**src/rtl/hamming_encode_engine.sv**
```systemverilog
// (16,11) SECDED encoder engine. Walks data memory: reads each 11-bit message
// as a byte pair from SRC_BASE, encodes it, and writes the 16-bit codeword as
// a byte pair to DST_BASE. Memory read is combinational, write is synchronous.
module hamming_encode_engine #(
  parameter int NUM_MSGS = 15,
  parameter int SRC_BASE = 0,
  parameter int DST_BASE = 30,
  parameter int ADDR_W   = 8
) (
  input  logic              Clk,
  input  logic              Reset,
  input  logic              Start,
  input  logic [7:0]        MemRdData,
  output logic [ADDR_W-1:0] MemAddr,
  output logic              MemWrEn,
  output logic [7:0]        MemWrData,
  output logic              Done,
  output logic              Busy
);

  localparam int K_W = (NUM_MSGS > 1) ? $clog2(NUM_MSGS) : 1;

  typedef enum logic [2:0] {
    IDLE  = 3'd0,
    RD_LO = 3'd1,
    RD_HI = 3'd2,
    WR_LO = 3'd3,
    WR_HI = 3'd4,
    DONE  = 3'd5
  } state_e;

  state_e            state_q, state_d;
  logic [K_W-1:0]    k_q, k_d;
  logic [7:0]        lo_q, lo_d;
  logic [2:0]        hi_q, hi_d;
  logic [ADDR_W-1:0] addr_q, addr_d;
  logic              wr_en_q, wr_en_d;
  logic [7:0]        wr_data_q, wr_data_d;
  logic              done_q, done_d;
  logic              busy_q, busy_d;
  logic              start_q, start_d;

  logic              launch;
  logic [15:0]       cw_cur;
  logic [15:0]       cw_new;

  // Byte address of message/codeword idx within a table at base; odd selects the MSW.
  function automatic logic [ADDR_W-1:0] byte_addr(input int base,
                                                  input logic [K_W-1:0] idx,
                                                  input logic odd);
    return ADDR_W'(base + 2 * int'(idx) + int'(odd));
  endfunction

  // d[10:0] carries message bits d11..d1; returns the SECDED codeword.
  function automatic logic [15:0] encode(input logic [10:0] d);
    logic [15:0] cw;
    cw       = '0;
    cw[15:9] = d[10:4];
    cw[7:5]  = d[3:1];
    cw[3]    = d[0];
    cw[8]    = ^cw[15:9];
    cw[4]    = ^{cw[15:12], cw[7:5]};
    cw[2]    = ^{cw[15], cw[14], cw[11], cw[10], cw[7], cw[6], cw[3]};
    cw[1]    = ^{cw[15], cw[13], cw[11], cw[9], cw[7], cw[5], cw[3]};
    cw[0]    = ^cw[15:1];
    return cw;
  endfunction

  // Next-state, next-output and datapath decode for the memory walk.
  always_comb begin
    // NOTE: every variable gets a default first so no path through the case infers a latch.
    state_d   = state_q;
    k_d       = k_q;
    lo_d      = lo_q;
    hi_d      = hi_q;
    addr_d    = addr_q;
    wr_en_d   = 1'b0;
    wr_data_d = wr_data_q;
    done_d    = done_q;
    busy_d    = 1'b0;
    start_d   = Start;

    launch = Start & ~start_q;
    // Low byte is written the cycle after RD_HI, so it is encoded from the live read data.
    cw_new = encode({MemRdData[2:0], lo_q});
    cw_cur = encode({hi_q, lo_q});

    unique case (state_q)
      IDLE, DONE: begin
        if (launch) begin
          state_d = RD_LO;
          k_d     = '0;
          done_d  = 1'b0;
          busy_d  = 1'b1;
          addr_d  = byte_addr(SRC_BASE, '0, 1'b0);
        end
      end
      RD_LO: begin
        lo_d    = MemRdData;
        state_d = RD_HI;
        busy_d  = 1'b1;
        addr_d  = byte_addr(SRC_BASE, k_q, 1'b1);
      end
      RD_HI: begin
        hi_d      = MemRdData[2:0];
        state_d   = WR_LO;
        busy_d    = 1'b1;
        addr_d    = byte_addr(DST_BASE, k_q, 1'b0);
        wr_en_d   = 1'b1;
        wr_data_d = cw_new[7:0];
      end
      WR_LO: begin
        state_d   = WR_HI;
        busy_d    = 1'b1;
        addr_d    = byte_addr(DST_BASE, k_q, 1'b1);
        wr_en_d   = 1'b1;
        wr_data_d = cw_cur[15:8];
      end
      WR_HI: begin
        if (k_q == K_W'(NUM_MSGS - 1)) begin
          state_d = DONE;
          done_d  = 1'b1;
        end else begin
          k_d     = k_q + 1'b1;
          state_d = RD_LO;
          busy_d  = 1'b1;
          addr_d  = byte_addr(SRC_BASE, k_q + 1'b1, 1'b0);
        end
      end
      default: state_d = IDLE;
    endcase
  end

  // State and registered outputs; synchronous reset wins over any launch.
  always_ff @(posedge Clk) begin
    // NOTE: sequential state uses non-blocking assignments so all flops update together.
    if (Reset) begin
      state_q   <= IDLE;
      k_q       <= '0;
      lo_q      <= '0;
      hi_q      <= '0;
      addr_q    <= '0;
      wr_en_q   <= 1'b0;
      wr_data_q <= '0;
      done_q    <= 1'b0;
      busy_q    <= 1'b0;
      start_q   <= 1'b0;
    end else begin
      state_q   <= state_d;
      k_q       <= k_d;
      lo_q      <= lo_d;
      hi_q      <= hi_d;
      addr_q    <= addr_d;
      wr_en_q   <= wr_en_d;
      wr_data_q <= wr_data_d;
      done_q    <= done_d;
      busy_q    <= busy_d;
      start_q   <= start_d;
    end
  end

  // Reset blocks the write strobe in the very cycle it arrives, so a reset
  // landing in a write state lets no further byte reach memory.
  assign MemWrEn   = wr_en_q & ~Reset;
  assign MemAddr   = addr_q;
  assign MemWrData = wr_data_q;
  assign Done      = done_q;
  assign Busy      = busy_q;

endmodule

```
**config.mk**
```make
export PLATFORM = asap7
export DESIGN_NAME = hamming_encode_engine
export DESIGN_NICKNAME = d
export VERILOG_FILES = /design/src/rtl/hamming_encode_engine.sv
export SDC_FILE = /design/constraint.sdc
export NUM_CORES = 1
export LEC_CHECK = 0
export BUFFER_PORTS_ARGS = -buffer_cell BUFx2_ASAP7_75t_R
export CAP_MARGIN = 20
export CORE_MARGIN = 0.5
export CORE_UTILIZATION = 29
export CORNER = BC
export CTS_BUF_LIST = BUFx4_ASAP7_75t_R
export CTS_CLUSTER_DIAMETER = 40
export DETAILED_ROUTE_END_ITERATION = 12
export GPL_TIMING_DRIVEN = 0
export SLEW_MARGIN = 20
export SYNTH_ARGS = -nofsm -noshare
export SYNTH_HDL_FRONTEND = slang
export SYNTH_SLANG_ARGS = --single-unit
```
**constraint.sdc**
```tcl
# times in ps, capacitances in fF
create_clock -name Clk -period 250 [get_ports Clk]
set_input_delay 37.5 -clock Clk [delete_from_list [all_inputs] [get_ports Clk]]
set_output_delay 37.5 -clock Clk [all_outputs]
set_load 1 [all_outputs]
```
**asap7_excerpts/config.mk**
```make
# Excerpt of asap7/config.mk
# The design's config.mk overrides what is set with ?=.
export DONT_USE_CELLS          = *x1p*_ASAP7* *xp*_ASAP7*
export DONT_USE_CELLS          += SDF* ICG*
export IO_PLACER_H             ?= M4
export IO_PLACER_V             ?= M5
export PLACE_DENSITY ?= 0.60
export MIN_ROUTING_LAYER       ?= M2
export MIN_CLK_ROUTING_LAYER   ?= M4
export MAX_ROUTING_LAYER       ?= M7
```
**asap7_excerpts/tech.lef**
```lef
# Excerpt of asap7/lef/asap7_tech_1x_201209.lef
LAYER M1
  TYPE ROUTING ;
  DIRECTION VERTICAL ;
  PITCH 0.036 ;
  WIDTH 0.018 ;
END M1
LAYER M2
  TYPE ROUTING ;
  DIRECTION HORIZONTAL ;
  WIDTH 0.018 ;
  PITCH 0.045 0.036 ;
END M2
LAYER M3
  TYPE ROUTING ;
  DIRECTION VERTICAL ;
  PITCH 0.036 ;
  WIDTH 0.018 ;
END M3
LAYER M4
  TYPE ROUTING ;
  DIRECTION HORIZONTAL ;
  PITCH 0.048 ;
  WIDTH 0.024 ;
END M4
LAYER M5
  TYPE ROUTING ;
  DIRECTION VERTICAL ;
  PITCH 0.048 ;
  WIDTH 0.024 ;
END M5
LAYER M6
  TYPE ROUTING ;
  DIRECTION HORIZONTAL ;
  PITCH 0.064 ;
  WIDTH 0.032 ;
END M6
LAYER M7
  TYPE ROUTING ;
  DIRECTION VERTICAL ;
  PITCH 0.064 ;
  WIDTH 0.032 ;
  TYPE ROUTING ;
  DIRECTION VERTICAL ;
END M7
# Excerpt of asap7/lef/asap7sc7p5t_28_R_1x_220121a.lef
SITE asap7sc7p5t
  CLASS CORE ;
  SIZE 0.054 BY 0.270 ;
END asap7sc7p5t
```
**asap7_excerpts/setRC.tcl**
```tcl
# Excerpt of asap7/setRC.tcl
# kohm/um and fF/um, for estimates until the routed wires are extracted.
set_layer_rc -layer M2 -resistance 4.62311E-02 -capacitance 1.84542E-01
set_layer_rc -layer M3 -resistance 3.63251E-02 -capacitance 1.53955E-01
set_layer_rc -layer M4 -resistance 2.03083E-02 -capacitance 1.89434E-01
set_layer_rc -layer M5 -resistance 1.93005E-02 -capacitance 1.71593E-01
set_layer_rc -layer M6 -resistance 1.18619E-02 -capacitance 1.76146E-01
set_layer_rc -layer M7 -resistance 1.25311E-02 -capacitance 1.47030E-01
set_wire_rc -signal -resistance 3.23151E-02 -capacitance 1.73323E-01
set_wire_rc -clock -resistance 5.13971E-02 -capacitance 1.44549E-01
```
**asap7_excerpts/cells.lib**
```liberty
/* An excerpt, not the whole library; the values are those that the flow read. It holds, for a
   selection of cell families, the type with the most total area after synthesis. Some cells of the
   worst setup path after synthesis are included. Delay tables are given for some arcs of that path,
   cut to the rows and columns near its slews and loads. Where several tables fit an arc's edges,
   the slowest sets its delay; tables that set no delay on this path are left out. Units and nominal
   conditions, the same in each file, are given once. Other cells, attributes and tables are
   omitted. */
/* asap7/lib/NLDM/asap7sc7p5t_AO_RVT_FF_nldm_211120.lib.gz */
library (asap7sc7p5t_AO_RVT_FF_nldm_211120) {
  delay_model : table_lookup;
  capacitive_load_unit (1,ff);
  leakage_power_unit : "1pW";
  time_unit : "1ps";
  voltage_unit : "1V";
  nom_temperature : 0;
  nom_voltage : 0.77;
  operating_conditions (PVT_0P77V_0C) {
    process : 1;
    temperature : 0;
    voltage : 0.77;
  }
  lu_table_template (delay_template_7x7_x1) {
    variable_1 : input_net_transition;
    variable_2 : total_output_net_capacitance;
  }
  cell (AO221x1_ASAP7_75t_R) {
    area : 0.1458;
    pin (Y) {
      direction : output;
      function : "(A1 * A2) + (B1 * B2) + (C)";
      timing () {
        related_pin : "C";
        timing_sense : positive_unate;
        timing_type : combinational;
        when : "(A1 * !A2 * !B1 * !B2)";
        cell_rise (delay_template_7x7_x1) {
          index_1 ("10, 20, 40");
          index_2 ("0.72, 1.44");
          values ( \
            "15.1117, 17.3482", \
            "17.8943, 20.1265", \
            "21.8654, 24.1632" \
          );
        }
      }
    }
    pin (A1) {
      direction : input;
      capacitance : 0.524398;
    }
    pin (A2) {
      direction : input;
      capacitance : 0.490212;
    }
    pin (B1) {
      direction : input;
      capacitance : 0.570435;
    }
    pin (B2) {
      direction : input;
      capacitance : 0.537586;
    }
    pin (C) {
      direction : input;
      capacitance : 0.534412;
    }
  }
}
/* asap7/lib/NLDM/asap7sc7p5t_INVBUF_RVT_FF_nldm_220122.lib.gz */
library (asap7sc7p5t_INVBUF_RVT_FF_nldm_211120) {
  lu_table_template (delay_template_7x7_x1) {
    variable_1 : input_net_transition;
    variable_2 : total_output_net_capacitance;
  }
  cell (BUFx6f_ASAP7_75t_R) {
    area : 0.1458;
    pin (Y) {
      direction : output;
      function : "A";
      timing () {
        related_pin : "A";
        timing_sense : positive_unate;
        timing_type : combinational;
        cell_rise (delay_template_7x7_x1) {
          index_1 ("5, 10");
          index_2 ("5.76, 11.52");
          values ( \
            "12.8783, 15.8158", \
            "14.4453, 17.3573" \
          );
        }
      }
    }
    pin (A) {
      direction : input;
      capacitance : 1.33316;
    }
  }
  cell (INVx2_ASAP7_75t_R) {
    area : 0.05832;
    pin (Y) {
      direction : output;
      function : "!A";
      timing () {
        related_pin : "A";
        timing_sense : negative_unate;
        timing_type : combinational;
        cell_rise (delay_template_7x7_x1) {
          index_1 ("20, 40");
          index_2 ("5.76, 11.52");
          values ( \
            "15.8389, 23.4689", \
            "21.1601, 30.3434" \
          );
        }
      }
    }
    pin (A) {
      direction : input;
      capacitance : 1.32045;
    }
  }
}
/* asap7/lib/NLDM/asap7sc7p5t_OA_RVT_FF_nldm_211120.lib.gz */
library (asap7sc7p5t_OA_RVT_FF_nldm_211120) {
  cell (OA211x2_ASAP7_75t_R) {
    area : 0.11664;
    leakage_power () {
      value : 109.87;
    }
    pin (Y) {
      direction : output;
      function : "(A1 * B * C) + (A2 * B * C)";
    }
    pin (A1) {
      direction : input;
      capacitance : 0.541166;
    }
    pin (A2) {
      direction : input;
      capacitance : 0.570419;
    }
    pin (B) {
      direction : input;
      capacitance : 0.437017;
    }
    pin (C) {
      direction : input;
      capacitance : 0.447261;
    }
  }
}
/* asap7/lib/NLDM/asap7sc7p5t_SIMPLE_RVT_FF_nldm_211120.lib.gz */
library (asap7sc7p5t_SIMPLE_RVT_FF_nldm_250407) {
  lu_table_template (delay_template_7x7) {
    variable_1 : input_net_transition;
    variable_2 : total_output_net_capacitance;
  }
  cell (AND3x2_ASAP7_75t_R) {
    area : 0.10206;
    pin (Y) {
      direction : output;
      function : "(A * B * C)";
      timing () {
        related_pin : "C";
        timing_sense : positive_unate;
        timing_type : combinational;
        cell_rise (delay_template_7x7) {
          index_1 ("5, 10");
          index_2 ("1.44, 2.88");
          values ( \
            "20.8595, 23.7911", \
            "21.5565, 24.4839" \
          );
        }
      }
    }
    pin (A) {
      direction : input;
      capacitance : 0.654126;
    }
    pin (B) {
      direction : input;
      capacitance : 0.612335;
    }
    pin (C) {
      direction : input;
      capacitance : 0.645518;
    }
  }
  cell (AND5x1_ASAP7_75t_R) {
    area : 0.11664;
    pin (Y) {
      direction : output;
      function : "(A * B * C * D * E)";
      timing () {
        related_pin : "B";
        timing_sense : positive_unate;
        timing_type : combinational;
        cell_rise (delay_template_7x7) {
          index_1 ("10, 20, 40");
          index_2 ("5.76, 11.52");
          values ( \
            "41.4794, 57.4004", \
            "43.4719, 59.4063", \
            "47.1312, 63.1326" \
          );
        }
      }
    }
    pin (A) {
      direction : input;
      capacitance : 0.565781;
    }
    pin (B) {
      direction : input;
      capacitance : 0.521039;
    }
    pin (C) {
      direction : input;
      capacitance : 0.519626;
    }
    pin (D) {
      direction : input;
      capacitance : 0.519304;
    }
    pin (E) {
      direction : input;
      capacitance : 0.560405;
    }
  }
  cell (OR3x2_ASAP7_75t_R) {
    area : 0.10206;
    pin (Y) {
      direction : output;
      function : "(A) + (B) + (C)";
      timing () {
        related_pin : "A";
        timing_sense : positive_unate;
        timing_type : combinational;
        cell_rise (delay_template_7x7) {
          index_1 ("5, 10, 20");
          index_2 ("1.44, 2.88");
          values ( \
            "11.5711, 13.8041", \
            "13.1069, 15.3376", \
            "15.565, 17.8274" \
          );
        }
      }
    }
    pin (A) {
      direction : input;
      capacitance : 0.654571;
    }
    pin (B) {
      direction : input;
      capacitance : 0.613134;
    }
    pin (C) {
      direction : input;
      capacitance : 0.643408;
    }
  }
  cell (XNOR2x2_ASAP7_75t_R) {
    area : 0.16038;
    cell_leakage_power : 154.365;
    leakage_power () {
      value : 154.365;
    }
    pin (Y) {
      direction : output;
      function : "(A * B) + (!A * !B)";
    }
    pin (A) {
      direction : input;
      capacitance : 1.08224;
    }
    pin (B) {
      direction : input;
      capacitance : 1.01434;
    }
  }
}
/* asap7/lib/NLDM/asap7sc7p5t_SEQ_RVT_FF_nldm_220123.lib */
library (asap7sc7p5t_SEQ_RVT_FF_nldm_220123) {
  lu_table_template (delay_template_7x7) {
    variable_1 : input_net_transition;
    variable_2 : total_output_net_capacitance;
  }
  cell (DFFHQNx1_ASAP7_75t_R) {
    area : 0.2916;
    leakage_power () {
      value : 150.698;
    }
    pin (QN) {
      direction : output;
      function : "IQN";
      timing () {
        related_pin : "CLK";
        timing_sense : non_unate;
        timing_type : rising_edge;
        cell_fall (delay_template_7x7) {
          index_1 ("5, 10");
          index_2 ("2.88, 5.76, 11.52");
          values ( \
            "41.5655, 50.4255, 65.2031", \
            "43.095, 51.954, 66.7169" \
          );
        }
      }
    }
    pin (CLK) {
      direction : input;
      capacitance : 0.52201;
    }
    pin (D) {
      direction : input;
      capacitance : 0.62135;
    }
    ff (IQN,IQNN) {
      clocked_on : "CLK";
      next_state : "!D";
    }
  }
}
```
The excerpt's cells in the synthesized netlist
Cells by type: DFFHQNx1 (count 36, area of all instances 10.498 µm²); XNOR2x2 (count 18, area of all instances 2.887 µm²); OA211x2 (count 17, area of all instances 1.983 µm²); AO221x1 (count 4, area of all instances 0.583 µm²); BUFx6f (count 2, area of all instances 0.292 µm²); AND3x2 (count 2, area of all instances 0.204 µm²); AND5x1 (count 1, area of all instances 0.117 µm²); INVx2 (count 2, area of all instances 0.117 µm²); OR3x2 (count 1, area of all instances 0.102 µm²); other types (26) (count 150, area of all instances 13.982 µm²); total (count 233, area of all instances 30.764 µm²).

Slew, load and delay along the worst setup path after synthesis
OpenSTA, ideal clock, no wires.

Path kind: reg-to-reg. Clock arrival at the launching flip-flop: 0.0 ps.

Arc by arc: DFFHQNx1 (arc CLK -> QN, edges rise -> fall, input slew 0.0 ps, fanout 5, load 4.91 fF, arc delay 46.3 ps); INVx2 (arc A -> Y, edges fall -> rise, input slew 34.2 ps, fanout 9, load 5.96 fF, arc delay 19.9 ps); AND5x1 (arc B -> Y, edges rise -> rise, input slew 25.2 ps, fanout 1, load 0.65 fF, arc delay 30.3 ps); OR3x2 (arc A -> Y, edges rise -> rise, input slew 12.2 ps, fanout 2, load 1.86 fF, arc delay 14.3 ps); BUFx6f (arc A -> Y, edges rise -> rise, input slew 8.6 ps, fanout 10, load 9.08 fF, arc delay 15.7 ps); AO221x1 (arc C -> Y, edges rise -> rise, input slew 12.5 ps, fanout 1, load 0.65 fF, arc delay 15.6 ps); AND3x2 (arc C -> Y, edges rise -> rise, input slew 9.3 ps, fanout 1, load 0.62 fF, arc delay 19.8 ps).

Arrival: 161.9 ps. Required time: 234.8 ps. Slack: 72.9 ps.

==> results.json <==
{
  "ctsRootBufferMaster": "BUFx4",
  "path_buf_inv": 2,
  "layout.nets": 278,
  "die-width_um": 11.3,
  "async_s_r_ff_share_synth_pct": 0,
  "tritoncts.num_buffers": 5,
  "post-route-min-period_ps": 187,
  "relSlewSlack_pct": 85.6,
  "gp_congestion": 0.548,
  "ys_ff_latch": 36,
  "route.detailed.vias_per_inst": 5.87,
  "detailedPlace.worstSlack_ps": 63.9,
  "cts_tree": "done",
  "synth_largest_area_cell": "DFFHQNx1",
  "syn-instance-count": 233,
  "drt.antenna.violating_nets": 0,
  "crit_family": "flip-flops",
  "achievable_clock_frequency_mhz": 5340,
  "timing.critical_path.required_ps": 279,
  "groute.layer.m3.usage_pct": 10.7,
  "drc": 0,
  "netlist_top_cells_area": "DFFHQNx1 (34%), XNOR2x2 (9.4%), OA211x2 (6.4%)",
  "port_buffers": 26,
  "start_util_pct": 30.2,
  "clock-skew-final_ps": 2.03,
  "grt_first_pass_wirelength_um": 907,
  "placement_rows": 37,
  "grt_start_max_net_pins": 11,
  "drt-pass1-iter-count": 4,
  "peakVddDrop_mv": 4.94,
  "cap_violations": 0,
  "max_transition_viols_final": 0,
  "cts.sink_count": 36,
  "floorplan.die.height_um": 11.3,
  "total_leakage_power_nw": 22.9,
  "detailed_place_hpwl_um": 424,
  "antenna-diode-count": 0,
  "min_path_type": "in -> reg",
  "m4_usage_pct": 1.81,
  "coreArea_um2": 102,
  "slowest_cell_on_crit_path": "DFFHQNx1",
  "wirelength_um": 563,
  "worst_skew_pair.late_latency_ps": 41,
  "top_usage_layer": "M2",
  "slowest_stage_delay_on_critical_path_ps": 54,
  "crit_path_end_kind": "register",
  "cts_resized": 0,
  "synthesis.area_per_instance_um2": 0.132,
  "layout_commonest_cell": "DFFHQNx1",
  "path_cells": "BUFx3 > AND2x2 > BUFx2 > OA211x2 > AOI211x1",
  "p_per_area_mw_per_mm2": 16900,
  "cts_setup_buffers": 0,
  "setup-tns-final_ps": 0,
  "grt-ovfl-total": 0,
  "mappedNetlistArea_um2": 30.8,
  "most-common-layout-cells": "DFFHQNx1 (36), BUFx2 (35), INVx1 (23)",
  "crit_type": "reg -> reg",
  "worstMarginPinSlew_ps": 46.0,
  "grtUsageTotal_pct": 5.69,
  "postSynth.topFlopCell": "DFFHQNx1",
  "htreeDepth": 2,
  "die_area_um2": 128,
  "grt_use_m2_pct": 13.7,
  "fin_ws_ps": 62.8,
  "outcome": "completed",
  "io_pins": 30,
  "arrival_worst_endpoint_ps": 216,
  "drt-initial-drc-count": 69,
  "routed-via-count": 2006,
  "synth_cell_types": 35,
  "synth.yosys.warnings": 1,
  "unrepaired_setup_endpoints_after_global_routing": "no",
  "crit_path_start_kind": "register",
  "synth_sequential_area_ratio_pct": 34.1,
  "clock_tree.buffer_depth": 2,
  "syn_to_final_growth_pct": 15.8,
  "worst-path-max-fanout": 10,
  "clk_transition_reported_paths_ps": 17,
  "post-synth-top-area-fraction_pct": 34.1,
  "hold_viol_final": 0,
  "post_drt_wl_per_cell_um": 1.65,
  "post_cts_hold_buffer_count": 0,
  "fin_crit_sh_pct": 74.9,
  "setup-violations-final": 0,
  "first_global_vias": 1903,
  "fraction_of_final_layout_cells_with_drive_strength_greater_than_1_pct": 46.6
}
per-stage QoR:
stage | util [%] | instance area [µm²] | hold WS (ps) | power [mW] | std cells
CTS | 34.9 | 35.6 | 10.8 | 0.607 | 342
global route | 34.9 | 35.6 | 10.2 | 0.621 | 342
global placement | 34.2 | 34.9 | 40.4 | 0.470 | 334
finish | 34.9 | 35.6 | 11.9 | 0.603 | 342
floorplan | - | 30.8 | 39.0 | 0.442 | 234
detailed placement | 34.2 | 34.9 | 41.0 | 0.470 | 334
flip-flops by register name, indices dropped and copies added, names as in the netlist:
register	flops
start_q	1
lo_q	8
Busy	1
Done	1
k_q	4
hi_q	3
MemAddr	6
MemWrData	8
wr_en_q	1
state_q	3
cells in the mapped netlist (2+ instances only):
cell type / n
DFFHQNx1: 36
INVx1: 23
NAND2x1: 22
XNOR2x2: 18
OA211x2: 17
OA21x2: 10
AND3x1: 9
AOI21x1: 9
BUFx2: 9
AND2x2: 7
AO21x1: 7
BUFx3: 7
NOR2x1: 7
OR2x2: 6
OR3x1: 6
XOR2x2: 6
AOI211x1: 5
AO221x1: 4
AND4x1: 3
AND3x2: 2
AO32x1: 2
BUFx6f: 2
INVx2: 2
OAI21x1: 2
OAI22x1: 2
worst reg2reg max path: stages (launching register included):
cell,delay [ps]
DFFHQNx1,54
BUFx3,29
AND2x2,23
BUFx2,25
OA211x2,33
AOI211x1,11
worst paths after layout:
kind                      from           end  slack (ps)  cells past startpoint
setup / recovery    state_q[2]  MemWrData[5]          63                      5
hold / removal           Start       start_q          12                      2
hold reg to reg   MemWrData[5]  MemWrData[5]          41                      1
setup reg to reg    state_q[2]  MemWrData[5]          63                      5
area by class of cell:
type / instances / area [µm²]
Tap cell: 74 / 2.16
Clock buffer: 7 / 0.714
Tie cell: 2 / 0.0875
Fill cell: 514 / 66.3
Clock inverter: 1 / 0.0583
Sequential cell: 36 / 10.5
Buffer: 18 / 1.56
Inverter: 25 / 1.12
Multi-Input combinational cell: 153 / 17.5
Timing Repair Buffer: 26 / 1.90
logic make-up after synthesis:
| family | count (synthesis) | synth area share [%] |
|---|---|---|
| compound gates | 61 | 24.1 |
| xor+xnor | 25 | 13.1 |
| buf+inv | 43 | 8.72 |
| flops | 36 | 34.1 |
| other cells | 1 | 0.142 |
| simple gates | 67 | 19.8 |
per-layer routing:
metal | routed length, µm | share of wire [%] | vias to the layer above
M1 | - | - | 853
M2 | 262 | 47 | 1075
M3 | 258 | 46 | 60
M4 | 31 | 5.5 | 18
M5 | 11 | 2.0 | 0
M6 | 0 | 0 | 0
M7 | 0 | 0 | -
where the power goes:
group	internal, mW	switching (mW)
clock network	0.0680	0.0722
logic	0.116	0.0828
registers	0.245	0.0179
No activity file was read; power rests on OpenSTA's default activity.
